`src/rtl/mem_arbiter.sv`:
```
// Two-port memory arbiter: shares one RAM between an icache and a dcache, with a
// starvation limit that forces an instruction grant after STARVE_MAX data grants.
module mem_arbiter #(
  parameter int unsigned STARVE_MAX = 4
) (
  input  logic        CLK,
  input  logic        RST,
  input  logic        iREN,
  input  logic [31:0] iaddr,
  output logic [31:0] iload,
  output logic        iwait,
  input  logic        dREN,
  input  logic        dWEN,
  input  logic [31:0] daddr,
  input  logic [31:0] dstore,
  output logic [31:0] dload,
  output logic        dwait,
  output logic        ramREN,
  output logic        ramWEN,
  output logic [31:0] ramaddr,
  output logic [31:0] ramstore,
  input  logic [31:0] ramload,
  input  logic [1:0]  ramstate,
  output logic [1:0]  gnt
);

  typedef enum logic [1:0] {
    StIdle = 2'd0,
    StIgnt = 2'd1,
    StDgnt = 2'd2
  } state_e;

  localparam logic [1:0] RamAccess = 2'd2;
  localparam logic [2:0] StarveMax = 3'(STARVE_MAX);

  state_e     state_q, state_d;
  logic [2:0] dstreak_q, dstreak_d;
  logic       dreq;
  logic       i_act, d_act, i_done, d_done;

  assign dreq = dREN | dWEN;

  always_comb begin
    state_d   = state_q;
    dstreak_d = dstreak_q;
    case (state_q)
      StIdle: begin
        if (iREN && (dstreak_q == StarveMax)) begin
          state_d   = StIgnt;
          dstreak_d = '0;
        end else if (dreq) begin
          state_d   = StDgnt;
          dstreak_d = iREN ? dstreak_q + 3'd1 : '0;
        end else if (iREN) begin
          state_d   = StIgnt;
          dstreak_d = '0;
        end else begin
          dstreak_d = '0;
        end
      end
      StIgnt: begin
        if (!iREN || (ramstate == RamAccess)) state_d = StIdle;
      end
      StDgnt: begin
        if (!dreq || (ramstate == RamAccess)) state_d = StIdle;
      end
      default: state_d = StIdle;
    endcase
  end

  always_ff @(posedge CLK) begin
    if (RST) begin
      state_q   <= StIdle;
      dstreak_q <= '0;
    end else begin
      state_q   <= state_d;
      dstreak_q <= dstreak_d;
    end
  end

  // A grant only drives the RAM while its owner still requests; a dropped request aborts.
  assign i_act  = !RST && (state_q == StIgnt) && iREN;
  assign d_act  = !RST && (state_q == StDgnt) && dreq;
  assign i_done = i_act && (ramstate == RamAccess);
  assign d_done = d_act && (ramstate == RamAccess);

  always_comb begin
    ramREN   = i_act | (d_act & ~dWEN);
    ramWEN   = d_act & dWEN;
    ramaddr  = '0;
    ramstore = '0;
    if (i_act) begin
      ramaddr = iaddr;
    end else if (d_act) begin
      ramaddr  = daddr;
      ramstore = dstore;
    end
    iwait = ~i_done;
    dwait = ~d_done;
    iload = i_done ? ramload : '0;
    dload = (d_done && !dWEN) ? ramload : '0;
    gnt   = RST ? 2'd0 : state_q;
  end

endmodule

```
`config.mk`:
```
export PLATFORM = asap7
export DESIGN_NAME = mem_arbiter
export DESIGN_NICKNAME = d
export VERILOG_FILES = /design/src/rtl/mem_arbiter.sv
export SDC_FILE = /design/constraint.sdc
export NUM_CORES = 1
export LEC_CHECK = 0
export ABC_AREA = 1
export ABC_CLOCK_PERIOD_IN_PS = 650
export BUFFER_PORTS_ARGS = -buffer_cell BUFx2_ASAP7_75t_R
export CAP_MARGIN = 25
export CORE_ASPECT_RATIO = 0.6
export CORE_MARGIN = 1
export CORE_UTILIZATION = 38
export CORNER = TC
export CTS_BUF_LIST = BUFx2_ASAP7_75t_R BUFx4_ASAP7_75t_R BUFx8_ASAP7_75t_R
export CTS_CLUSTER_DIAMETER = 25
export DETAILED_ROUTE_END_ITERATION = 7
export PLACE_DENSITY = 0.95
export SYNTH_ARGS = -nofsm -noshare
export SYNTH_HDL_FRONTEND = slang
export SYNTH_SLANG_ARGS = --single-unit
```
`constraint.sdc`:
```
# times in ps, capacitances in fF
create_clock -name CLK -period 650 [get_ports CLK]
set_input_delay 0 -clock CLK [delete_from_list [all_inputs] [get_ports CLK]]
set_output_delay 0 -clock CLK [all_outputs]
set_load 1 [all_outputs]
```
==> metrics.yaml, run 1 <==
finClkSkew_ps: 1.16
crit_start: "state_q[0]$_SDFFE_PP0P_"
totalPowerFinal_w: 0.0000692
p_comb_frac: 0.645
final_common_cell: "BUFx2"
worst_slack_ps: 231
drt_iter0_markers: 97
root_buffer: "BUFx4"
synth.area.top_cells: "NOR2x2 26%, AO32x1 14%, AND3x1 12%"
synth_warnings: 1
outcome: "finished, final reports clean"
grt_max_degree: 69
min_from: "ramstate[0]"
slew_headroom: 0.314
drv_cap: 0
area_delta_synth_final_pct: 71.7
arrival_ps: 419
top_layer: "M5"
routed_wirelength_mm: 1.08
wl_m3_um: 405
layout_common_cells: "272 x BUFx2, 47 x NOR2x2, 38 x INVx1, 36 x AND3x1, 32 x AO32x1"
r2r_start: "state_q[1]$_SDFFE_PP0P_"
synth_compound_area_frac: 0.189
grt_use_total: 0.115
core_area_um2: 66.1
cts_sinks: 5
required_ps: 650
cts_setup_buffers: 0
cts_resized: 0
synth_top_area_cell: "NOR2x2"
synth_seq_area_share: 0.0559
clk_path_buf_depth: 2
synth_nets: 380
report.final.slew_viol_count: 0
die-area_um2: 107
critPathMaxFanout: 22
stdcell_area_um2: 44.8
finalNetCount: 634
setup_violations: 0
post-route-period-util: 0.644
p_sw_w: 0.0000275
synth_comb_area_leader: "simple AND/OR/NAND/NOR gates"
tns_ps: 0
final-hold-violation-count: 0
insertion_delay_ps: 45
cts_inserted_buffers: 3
ir_drop_v: 0.000930
p_sw_frac: 0.398
floorplan.initialDensity: 0.395
ys_seq_elements: 5
overflow: 0
vias: 3489
tightest_slew_ps: 220
h-tree-depth: 1
drive_above_1_share: 0.681
dpl.cell_count: 537
die_w_um: 12.7
leakage_nw: 46.6
io_buffers: 268
wl_per_cell_um: 1.98
dieHeight_um: 8.42
fillCellCount: 336
fin_cells: 544
avgSynthCellArea_um2: 0.106
place_area_um2: 44.2
synth_xor_area_frac: 0.0123
start_kind: "flop"
synthDominantCellAreaShare: 0.263
drcViolationCount: 0
holdBufCountCts: 3
diodes: 0
post-place-ws_ps: 284
viasPerCell: 6.41
hold_path_class: "in2reg"
grt_pass1_vias: 3403
cp-end-kind: "output port"
seq_power_share: 0.159
synth.distinct_cells: 24
syn_area_um2: 26.1
wl_m2_um: 320
critPathKind: "reg2out"
synth-simple-area-share: 0.543
p_int_w: 0.0000416
gp_congestion: 0.627
synth_cells: 245
rows: 23
dp_hpwl_um: 950
rsz0062_at_grt: "false"
synth_fa_ha_area_frac: 0
power.density_nw_per_um2: 1540
pin_count: 269
cts_tree: "done"
drt_first_pass_iters: 5
wl_m4_um: 220
clk_pin_slew_ps: 12
clock.fmax_mhz: 2390
pwr-share-clk: 0.196
ant_nets: 0
ff2ff_setup_slack_ps: 413
grt_pass1_wl_mm: 1.60
post-route-min-period_ps: 419
-- stage by stage --
stage / util / hold slack, ps
2_1_floorplan: - / 12.9
3_3_place_gp: 0.669 / 27.7
3_5_place_dp: 0.669 / 29.4
4_1_cts: 0.678 / 14.4
5_1_grt: 0.678 / 17.7
6_report: 0.678 / 14.7
-- power groups by stage --
stage	sequential (W)	combinational [W]	clock, W
after floorplan	0.0000111	0.0000251	0
after global placement	0.0000111	0.0000435	0
after detailed placement	0.0000112	0.0000442	0
after CTS	0.0000110	0.0000446	0.0000138
after global routing	0.0000110	0.0000465	0.0000144
final	0.0000110	0.0000446	0.0000136
-- cells by family (layout without fill, tap and decap cells) --
family / count (synthesis) / after routing
AO/OA/AOI/OAI: 43 / 43
XOR/XNOR: 2 / 2
buffers and inverters: 69 / 322
flip-flops: 5 / 5
AND/OR/NAND/NOR: 126 / 126
-- metal layers --
layer  vias up  track usage
M4         142       0.0851
M7           -            0
M5           0       0.0646
M6           0            0
M2        1612        0.223
M1        1319            -
M3         416        0.198
-- final cells by class --
class                   instances  area, um2  area share
flip-flops and latches          5       1.46      0.0326
repair buffers                274       20.1       0.448
multi-input cells             171       19.4       0.434
well taps                      46       1.34      0.0299
inverters                      44       2.10      0.0469
clock buffers                   4      0.379     0.00846
-- synthesized netlist by cell type --
cell / instances
INVx2: 2
AND3x1: 36
BUFx3: 3
OR4x1: 1
OA21x2: 1
AOI21x1: 5
OAI21x1: 3
AND2x2: 2
NOR3x1: 1
NOR2x2: 47
DFFHQNx1: 5
NAND2x2: 3
BUFx6f: 4
INVx3: 2
INVx1: 39
AO21x1: 2
BUFx12f: 5
NAND3x1: 2
AO32x1: 32
INVx6: 1
BUFx2: 13
NOR2x1: 27
NAND2x1: 7
XOR2x2: 2
-- sequential cells by signal, indices dropped and copies added, names as in the netlist --
register,cells
dstreak_q,3
state_q,2
-- critical path, stage by stage (launching register included) --
cell,delay (ps)
DFFHQNx1,78
INVx3,25
NOR2x2,15
NAND2x2,20
OR4x1,105
BUFx6f,68
NOR2x2,19
BUFx2,24
-- worst paths after layout --
check / endpoint / depth (start not counted)
setup reg to reg: state_q[0]$_SDFFE_PP0P_ / 6
hold / removal: state_q[0]$_SDFFE_PP0P_ / 5
setup / recovery: dload[1] / 7
hold reg to reg: dstreak_q[0]$_SDFFE_PP0P_ / 2
Power figures use the tool's default switching activity.
==> inputs of run 2 (changes only) <==
ABC_CLOCK_PERIOD_IN_PS = 420   (was 650)
CORE_UTILIZATION = 35   (was 38)
PLACE_DENSITY = 0.92   (was 0.95)
clock period = 420 ps   (was 650 ps; I/O delays follow)
==> metrics.yaml, run 2 (synthesized netlist as in run 1, its figures left out) <==
outcome: "finished, final reports clean"  # unchanged
stdcell_area_um2: 44.9  # was 44.8 um2
drt_iter0_markers: 59  # was 97
use_m3: 0.173  # was 0.198
grt_use_total: 0.105  # was 0.115
p_int_w: 0.0000644  # was 0.0000416 W
drv_cap: 0  # unchanged
worst_slack_ps: 55.3  # was 231 ps
slew_headroom: 0.342  # was 0.314
gp_congestion: 0.610  # was 0.627
fillCellCount: 359  # was 336
report.final.slew_viol_count: 0  # unchanged
grt_pass1_wl_mm: 1.59  # was 1.60 mm
final_common_cell: "BUFx2"  # unchanged
finClkSkew_ps: 1.06  # was 1.16 ps
p_sw_w: 0.0000420  # was 0.0000275 W
place_area_um2: 44.3  # was 44.2 um2
cts_resized: 0  # unchanged
m4_usage: 0.0757  # was 0.0851
dieHeight_um: 8.69  # was 8.42 um
p_sw_frac: 0.395  # was 0.398
tns_ps: 0  # unchanged
seq_power_share: 0.159  # about the same
rsz0062_at_grt: "false"  # unchanged
pin_count: 269  # unchanged
dp_hpwl_um: 920  # was 950 um
clk_pin_slew_ps: 11  # was 12 ps
cts_sinks: 5  # unchanged
top_register: "dstreak_q"  # unchanged
start_kind: "flop"  # unchanged
cp-end-kind: "output port"  # unchanged
grt_use_m2: 0.204  # was 0.223
viasPerCell: 6.25  # was 6.41
drt_first_pass_iters: 3  # was 5
grt_pass1_vias: 3263  # was 3,403
wl_per_cell_um: 1.90  # was 1.98 um
h-tree-depth: 1  # unchanged
ant_nets: 0  # unchanged
drcViolationCount: 0  # unchanged
cts_tree: "done"  # unchanged
tightest_slew_ps: 211  # was 220 ps
critPathMaxFanout: 34  # was 22
arrival_ps: 365  # was 419 ps
vias: 3412  # was 3,489
power.density_nw_per_um2: 2370  # was 1540 nW/um2
setup_violations: 0  # unchanged
finalNetCount: 634  # unchanged
root_buffer: "BUFx4"  # unchanged
hold_ws_ps: 15.0  # was 14.7 ps
die_w_um: 13.1  # was 12.7 um
routed_wirelength_mm: 1.04  # was 1.08 mm
post-place-ws_ps: 109  # was 284 ps
io_buffers: 268  # unchanged
critPathKind: "reg2out"  # unchanged
leakage_nw: 46.8  # was 46.6 nW
post-route-period-util: 0.868
core_area_um2: 71.7  # was 66.1 um2
p_comb_frac: 0.648  # was 0.645
largestRegisters: "dstreak_q x3, state_q x2"  # unchanged
ir_drop_v: 0.000763  # was 0.000930 V
post-route-min-period_ps: 365
cts_inserted_buffers: 3  # unchanged
area_delta_synth_final_pct: 72.2  # was 71.7%
die-area_um2: 114  # was 107 um2
clk_path_buf_depth: 2  # unchanged
layout_common_cells: "272 x BUFx2, 47 x NOR2x2, 38 x INVx1, 36 x AND3x1, 32 x AO32x1"  # unchanged
overflow: 0  # unchanged
rows: 24  # was 23
drive_above_1_share: 0.681  # unchanged
top_usage_layer: "M2"  # unchanged
grt_max_degree: 69  # unchanged
required_ps: 420  # was 650 ps
pwr-share-clk: 0.193  # was 0.196
final-hold-violation-count: 0  # unchanged
diodes: 0  # unchanged
clock.fmax_mhz: 2740
floorplan.initialDensity: 0.364  # was 0.395
hold_path_class: "in2reg"  # unchanged
insertion_delay_ps: 45  # about the same
largest_reg_flops: 3  # unchanged
==> run 2: cell types whose count changed in the layout (fill, tap and decap cells not counted) <==
cell	change
BUFx3	-1
BUFx6f	+1
==> run 2: timing repair <==
item / 4_1_cts / 5_1_grt
setup buffers: 0 / 0
endpoints found under the hold margin: 3 / 0
hold buffers: 3 / 0
==> run 2: layout make-up <==
type | instances | area (um2) | share of cell area
Multi-Input combinational cell | 171 | 19.4 | 0.433
Clock buffer | 4 | 0.379 | 0.00844
Tap cell | 48 | 1.40 | 0.0312
Timing Repair Buffer | 274 | 20.1 | 0.448
Inverter | 44 | 2.10 | 0.0468
Sequential cell | 5 | 1.46 | 0.0325
==> run 2: path summary, 6_finish.rpt <==
kind / start / cells after the start / slack [ps] / to
max reg2reg: state_q[0]$_SDFFE_PP0P_ / 6 / 183 / state_q[0]$_SDFFE_PP0P_
min reg2reg: dstreak_q[0]$_SDFFE_PP0P_ / 2 / 86 / dstreak_q[0]$_SDFFE_PP0P_
min: ramstate[0] / 5 / 15 / state_q[1]$_SDFFE_PP0P_
max: state_q[1]$_SDFFE_PP0P_ / 7 / 55 / iload[28]
==> run 2: per-layer routing <==
layer	routed length, um	vias up	part of all wire
M1	-	1319	-
M2	326	1550	0.31
M3	391	399	0.38
M4	195	144	0.19
M5	127	0	0.12
M6	0	0	0
M7	0	-	0
==> run 2: power by group through the flow <==
stage	Sequential [W]	Clock, W	Combinational (W)
6_report	0.0000169	0.0000206	0.0000690
5_1_grt	0.0000170	0.0000216	0.0000718
4_1_cts	0.0000169	0.0000207	0.0000689
3_5_place_dp	0.0000173	0	0.0000682
3_3_place_gp	0.0000172	0	0.0000673
2_1_floorplan	0.0000171	0	0.0000389
==> run 2: critical path, cell delays in order (launching register included) <==
cell and delay, ps:
DFFHQNx1 74, AND2x2 40, NAND2x2 13, INVx3 28, NAND2x2 57, BUFx6f 49
NOR2x2 16, BUFx2 22
==> run 2: metrics by stage <==
step / power, W / instances / util
global route: 0.000110 / 546 / 0.626
finish: 0.000106 / 546 / 0.626
global placement: 0.0000845 / 539 / 0.618
CTS: 0.000107 / 546 / 0.626
detailed placement: 0.0000855 / 539 / 0.618
floorplan: 0.0000560 / 245 / -
==> inputs of run 3 (changes only) <==
ABC_AREA = default   (was 1)
CORE_UTILIZATION = 32   (was 35)
RECOVER_POWER = 50   (was default)
==> metrics.yaml, run 3 <==
outcome: "finished, final reports clean"  # unchanged
critical_path.cell_chain: "OA21x2, BUFx2, AO32x2, BUFx2"  # was AND2x2, NAND2x2, INVx3, NAND2x2, BUFx6f, NOR2x2, BUFx2
top_register: "dstreak_q"  # unchanged
cp_top_family: "compound AO/OA/AOI/OAI gates"  # was simple AND/OR/NAND/NOR gates
insertion_delay_ps: 36  # was 45 ps
clk_pin_slew_ps: 13  # was 11 ps
power.density_nw_per_um2: 2180  # was 2370 nW/um2
use_m3: 0.201  # was 0.173
synth.area.top_cells: "AND3x1 15%, AND3x2 14%, AND2x2 12%"  # was NOR2x2 26%, AO32x1 14%, AND3x1 12%
critPathMaxFanout: 65  # was 34
hold_path_class: "in2reg"  # unchanged
avgSynthCellArea_um2: 0.106  # about the same
pin_count: 269  # unchanged
leakage_nw: 46.2  # was 46.8 nW
grt_pass1_wl_mm: 1.56  # was 1.59 mm
finClkSkew_ps: 1.57  # was 1.06 ps
drt_first_pass_iters: 4  # was 3
start_kind: "flop"  # unchanged
synth_seq_area_share: 0.0670  # was 0.0559
rows: 23  # was 24
dp_hpwl_um: 887  # was 920 um
finalNetCount: 589  # was 634
synth.distinct_cells: 26  # was 24
post-route-period-util: 0.819  # was 0.868
die_w_um: 12.6  # was 13.1 um
arrival_ps: 344  # was 365 ps
area_delta_synth_final_pct: 82.3  # was 72.2%
drive_above_1_share: 0.795  # was 0.681
root_buffer: "BUFx2"  # was BUFx4
syn_area_um2: 21.8  # was 26.1 um2
synth_warnings: 1  # unchanged
crit_top_cell: "BUFx2"  # was NAND2x2
layout_common_cells: "276 x BUFx2, 39 x AND3x1, 37 x AND2x2, 29 x AND3x2, 23 x AO32x1"  # was 272 x BUFx2, 47 x NOR2x2, 38 x INVx1, 36 x AND3x1, 32 x AO32x1
synthArstFlopShare: 0  # unchanged
clock.fmax_mhz: 2910  # was 2740 MHz
cp_slowest_cell: "DFFHQNx1"  # unchanged
cp-end-kind: "output port"  # unchanged
synth.top_cells.by_count: "38 x AND3x1, 31 x AND2x2, 30 x AND3x2"  # was 47 x NOR2x2, 39 x INVx1, 36 x AND3x1
overflow: 0  # unchanged
report.final.slew_viol_count: 0  # unchanged
ys_seq_elements: 5  # unchanged
drt_iter0_markers: 79  # was 59
final_core_util: 0.603  # was 0.626
synthDominantCellAreaShare: 0.153  # was 0.263
core_area_um2: 65.7  # was 71.7 um2
totalPowerFinal_w: 0.0000863  # was 0.000106 W
grt_use_total: 0.112  # was 0.105
grt_use_m2: 0.225  # was 0.204
wl_per_cell_um: 2.11  # was 1.90 um
critPathKind: "reg2out"  # unchanged
path_buf_inv: 2  # was 3
grt_pass1_vias: 3207  # was 3,263
synth-main-ff-cell: "DFFHQNx1"  # unchanged
diodes: 0  # unchanged
cts_inserted_buffers: 3  # unchanged
cts_tree: "done"  # unchanged
cts_resized: 0  # unchanged
top_usage_layer: "M2"  # unchanged
final_common_cell: "BUFx2"  # unchanged
die-area_um2: 106  # was 114 um2
m4_usage: 0.0707  # was 0.0757
yosysMostFrequentCell: "AND3x1"  # was NOR2x2
drcViolationCount: 0  # unchanged
setup_violations: 0  # unchanged
final-hold-violation-count: 0  # unchanged
h-tree-depth: 1  # unchanged
cts_setup_buffers: 0  # unchanged
clk_path_buf_depth: 2  # unchanged
io_buffers: 268  # unchanged
largestRegisters: "dstreak_q x3, state_q x2"  # unchanged
required_ps: 420  # about the same
synth_nets: 340  # was 380
grt_max_degree: 67  # was 69
ir_drop_v: 0.000904  # was 0.000763 V
drv_cap: 0  # unchanged
ant_nets: 0  # unchanged
post-route-min-period_ps: 344  # was 365 ps
rsz0062_at_grt: "false"  # unchanged
tns_ps: 0  # unchanged
largest_reg_flops: 3  # unchanged
slew_headroom: 0.283  # was 0.342
floorplan.initialDensity: 0.331  # was 0.364
synth_cells: 205  # was 245
gp_congestion: 0.658  # was 0.610
tightest_slew_ps: 230  # was 211 ps
slowest_delay_ps: 80  # was 74 ps
routed_wirelength_mm: 1.06  # was 1.04 mm
synth_top_area_cell: "AND3x1"  # was NOR2x2
viasPerCell: 6.70  # was 6.25
cts_sinks: 5  # unchanged
vias: 3344  # was 3,412
dieHeight_um: 8.39  # was 8.69 um
run 3: worst paths after layout:
check                                               start                         to  slack [ps]  depth (start not counted)
worst min register to register  dstreak_q[2]$_SDFFE_PP0P_  dstreak_q[2]$_SDFFE_PP0P_          80                          1
worst max register to register    state_q[0]$_SDFFE_PP0P_    state_q[1]$_SDFFE_PP0P_         158                          3
worst max-delay path              state_q[0]$_SDFFE_PP0P_                ramaddr[21]          76                          4
worst min-delay path                                  RST  dstreak_q[1]$_SDFFE_PP0P_           2                          3
run 3: cell families (layout without fill, tap and decap cells):
| group | after synthesis | count (layout) | share of synthesized area |
|---|---|---|---|
| and+or+nand+nor | 118 | 118 | 0.523 |
| buffers and inverters | 38 | 286 | 0.172 |
| DFF | 5 | 5 | 0.0670 |
| AOI/OAI and AO/OA | 44 | 44 | 0.239 |
run 3: where the power goes:
part	switching, W	total [W]	leakage [nW]	internal [W]
combinational	0.0000235	0.0000544	44.8	0.0000309
clock	0.00000620	0.0000157	0.273	0.00000953
sequential	0.00000118	0.0000161	1.11	0.0000150
total	0.0000309	0.0000863	46.2	0.0000554
run 3: cell type report:
type	instances	area (um2)
Clock buffer	4	0.292
Fill cell	373	26.1
Inverter	9	0.394
Multi-Input combinational cell	162	16.2
Sequential cell	5	1.46
Tap cell	46	1.34
Timing Repair Buffer	273	20.0
run 3: per-stage QoR:
stage               setup slack (ps)  hold WS [ps]  area [um2]  instances
global route                    79.2          2.76        39.7        499
finish                          76.2          2.02        39.7        499
global placement                 166          23.9        39.6        493
CTS                              119          2.51        40.1        499
detailed placement               160          24.7        39.6        493
floorplan                        220         -5.29        21.8        205
run 3: per-layer routing:
layer | up-vias | wire length [um]
M1 | 1261 | -
M2 | 1527 | 318
M3 | 405 | 423
M4 | 151 | 190
M5 | 0 | 124
M6 | 0 | 0
M7 | - | 0
run 3: what timing repair did:
item	4_1_cts	5_1_grt
endpoints found under the setup margin	0	0
hold endpoints to repair	2	0
hold buffers	2	0
run 3: worst register-to-register path: stages (launching register included):
cell and delay (ps):
DFFHQNx1 82, OA21x2 35, BUFx2 80, AND3x1 54
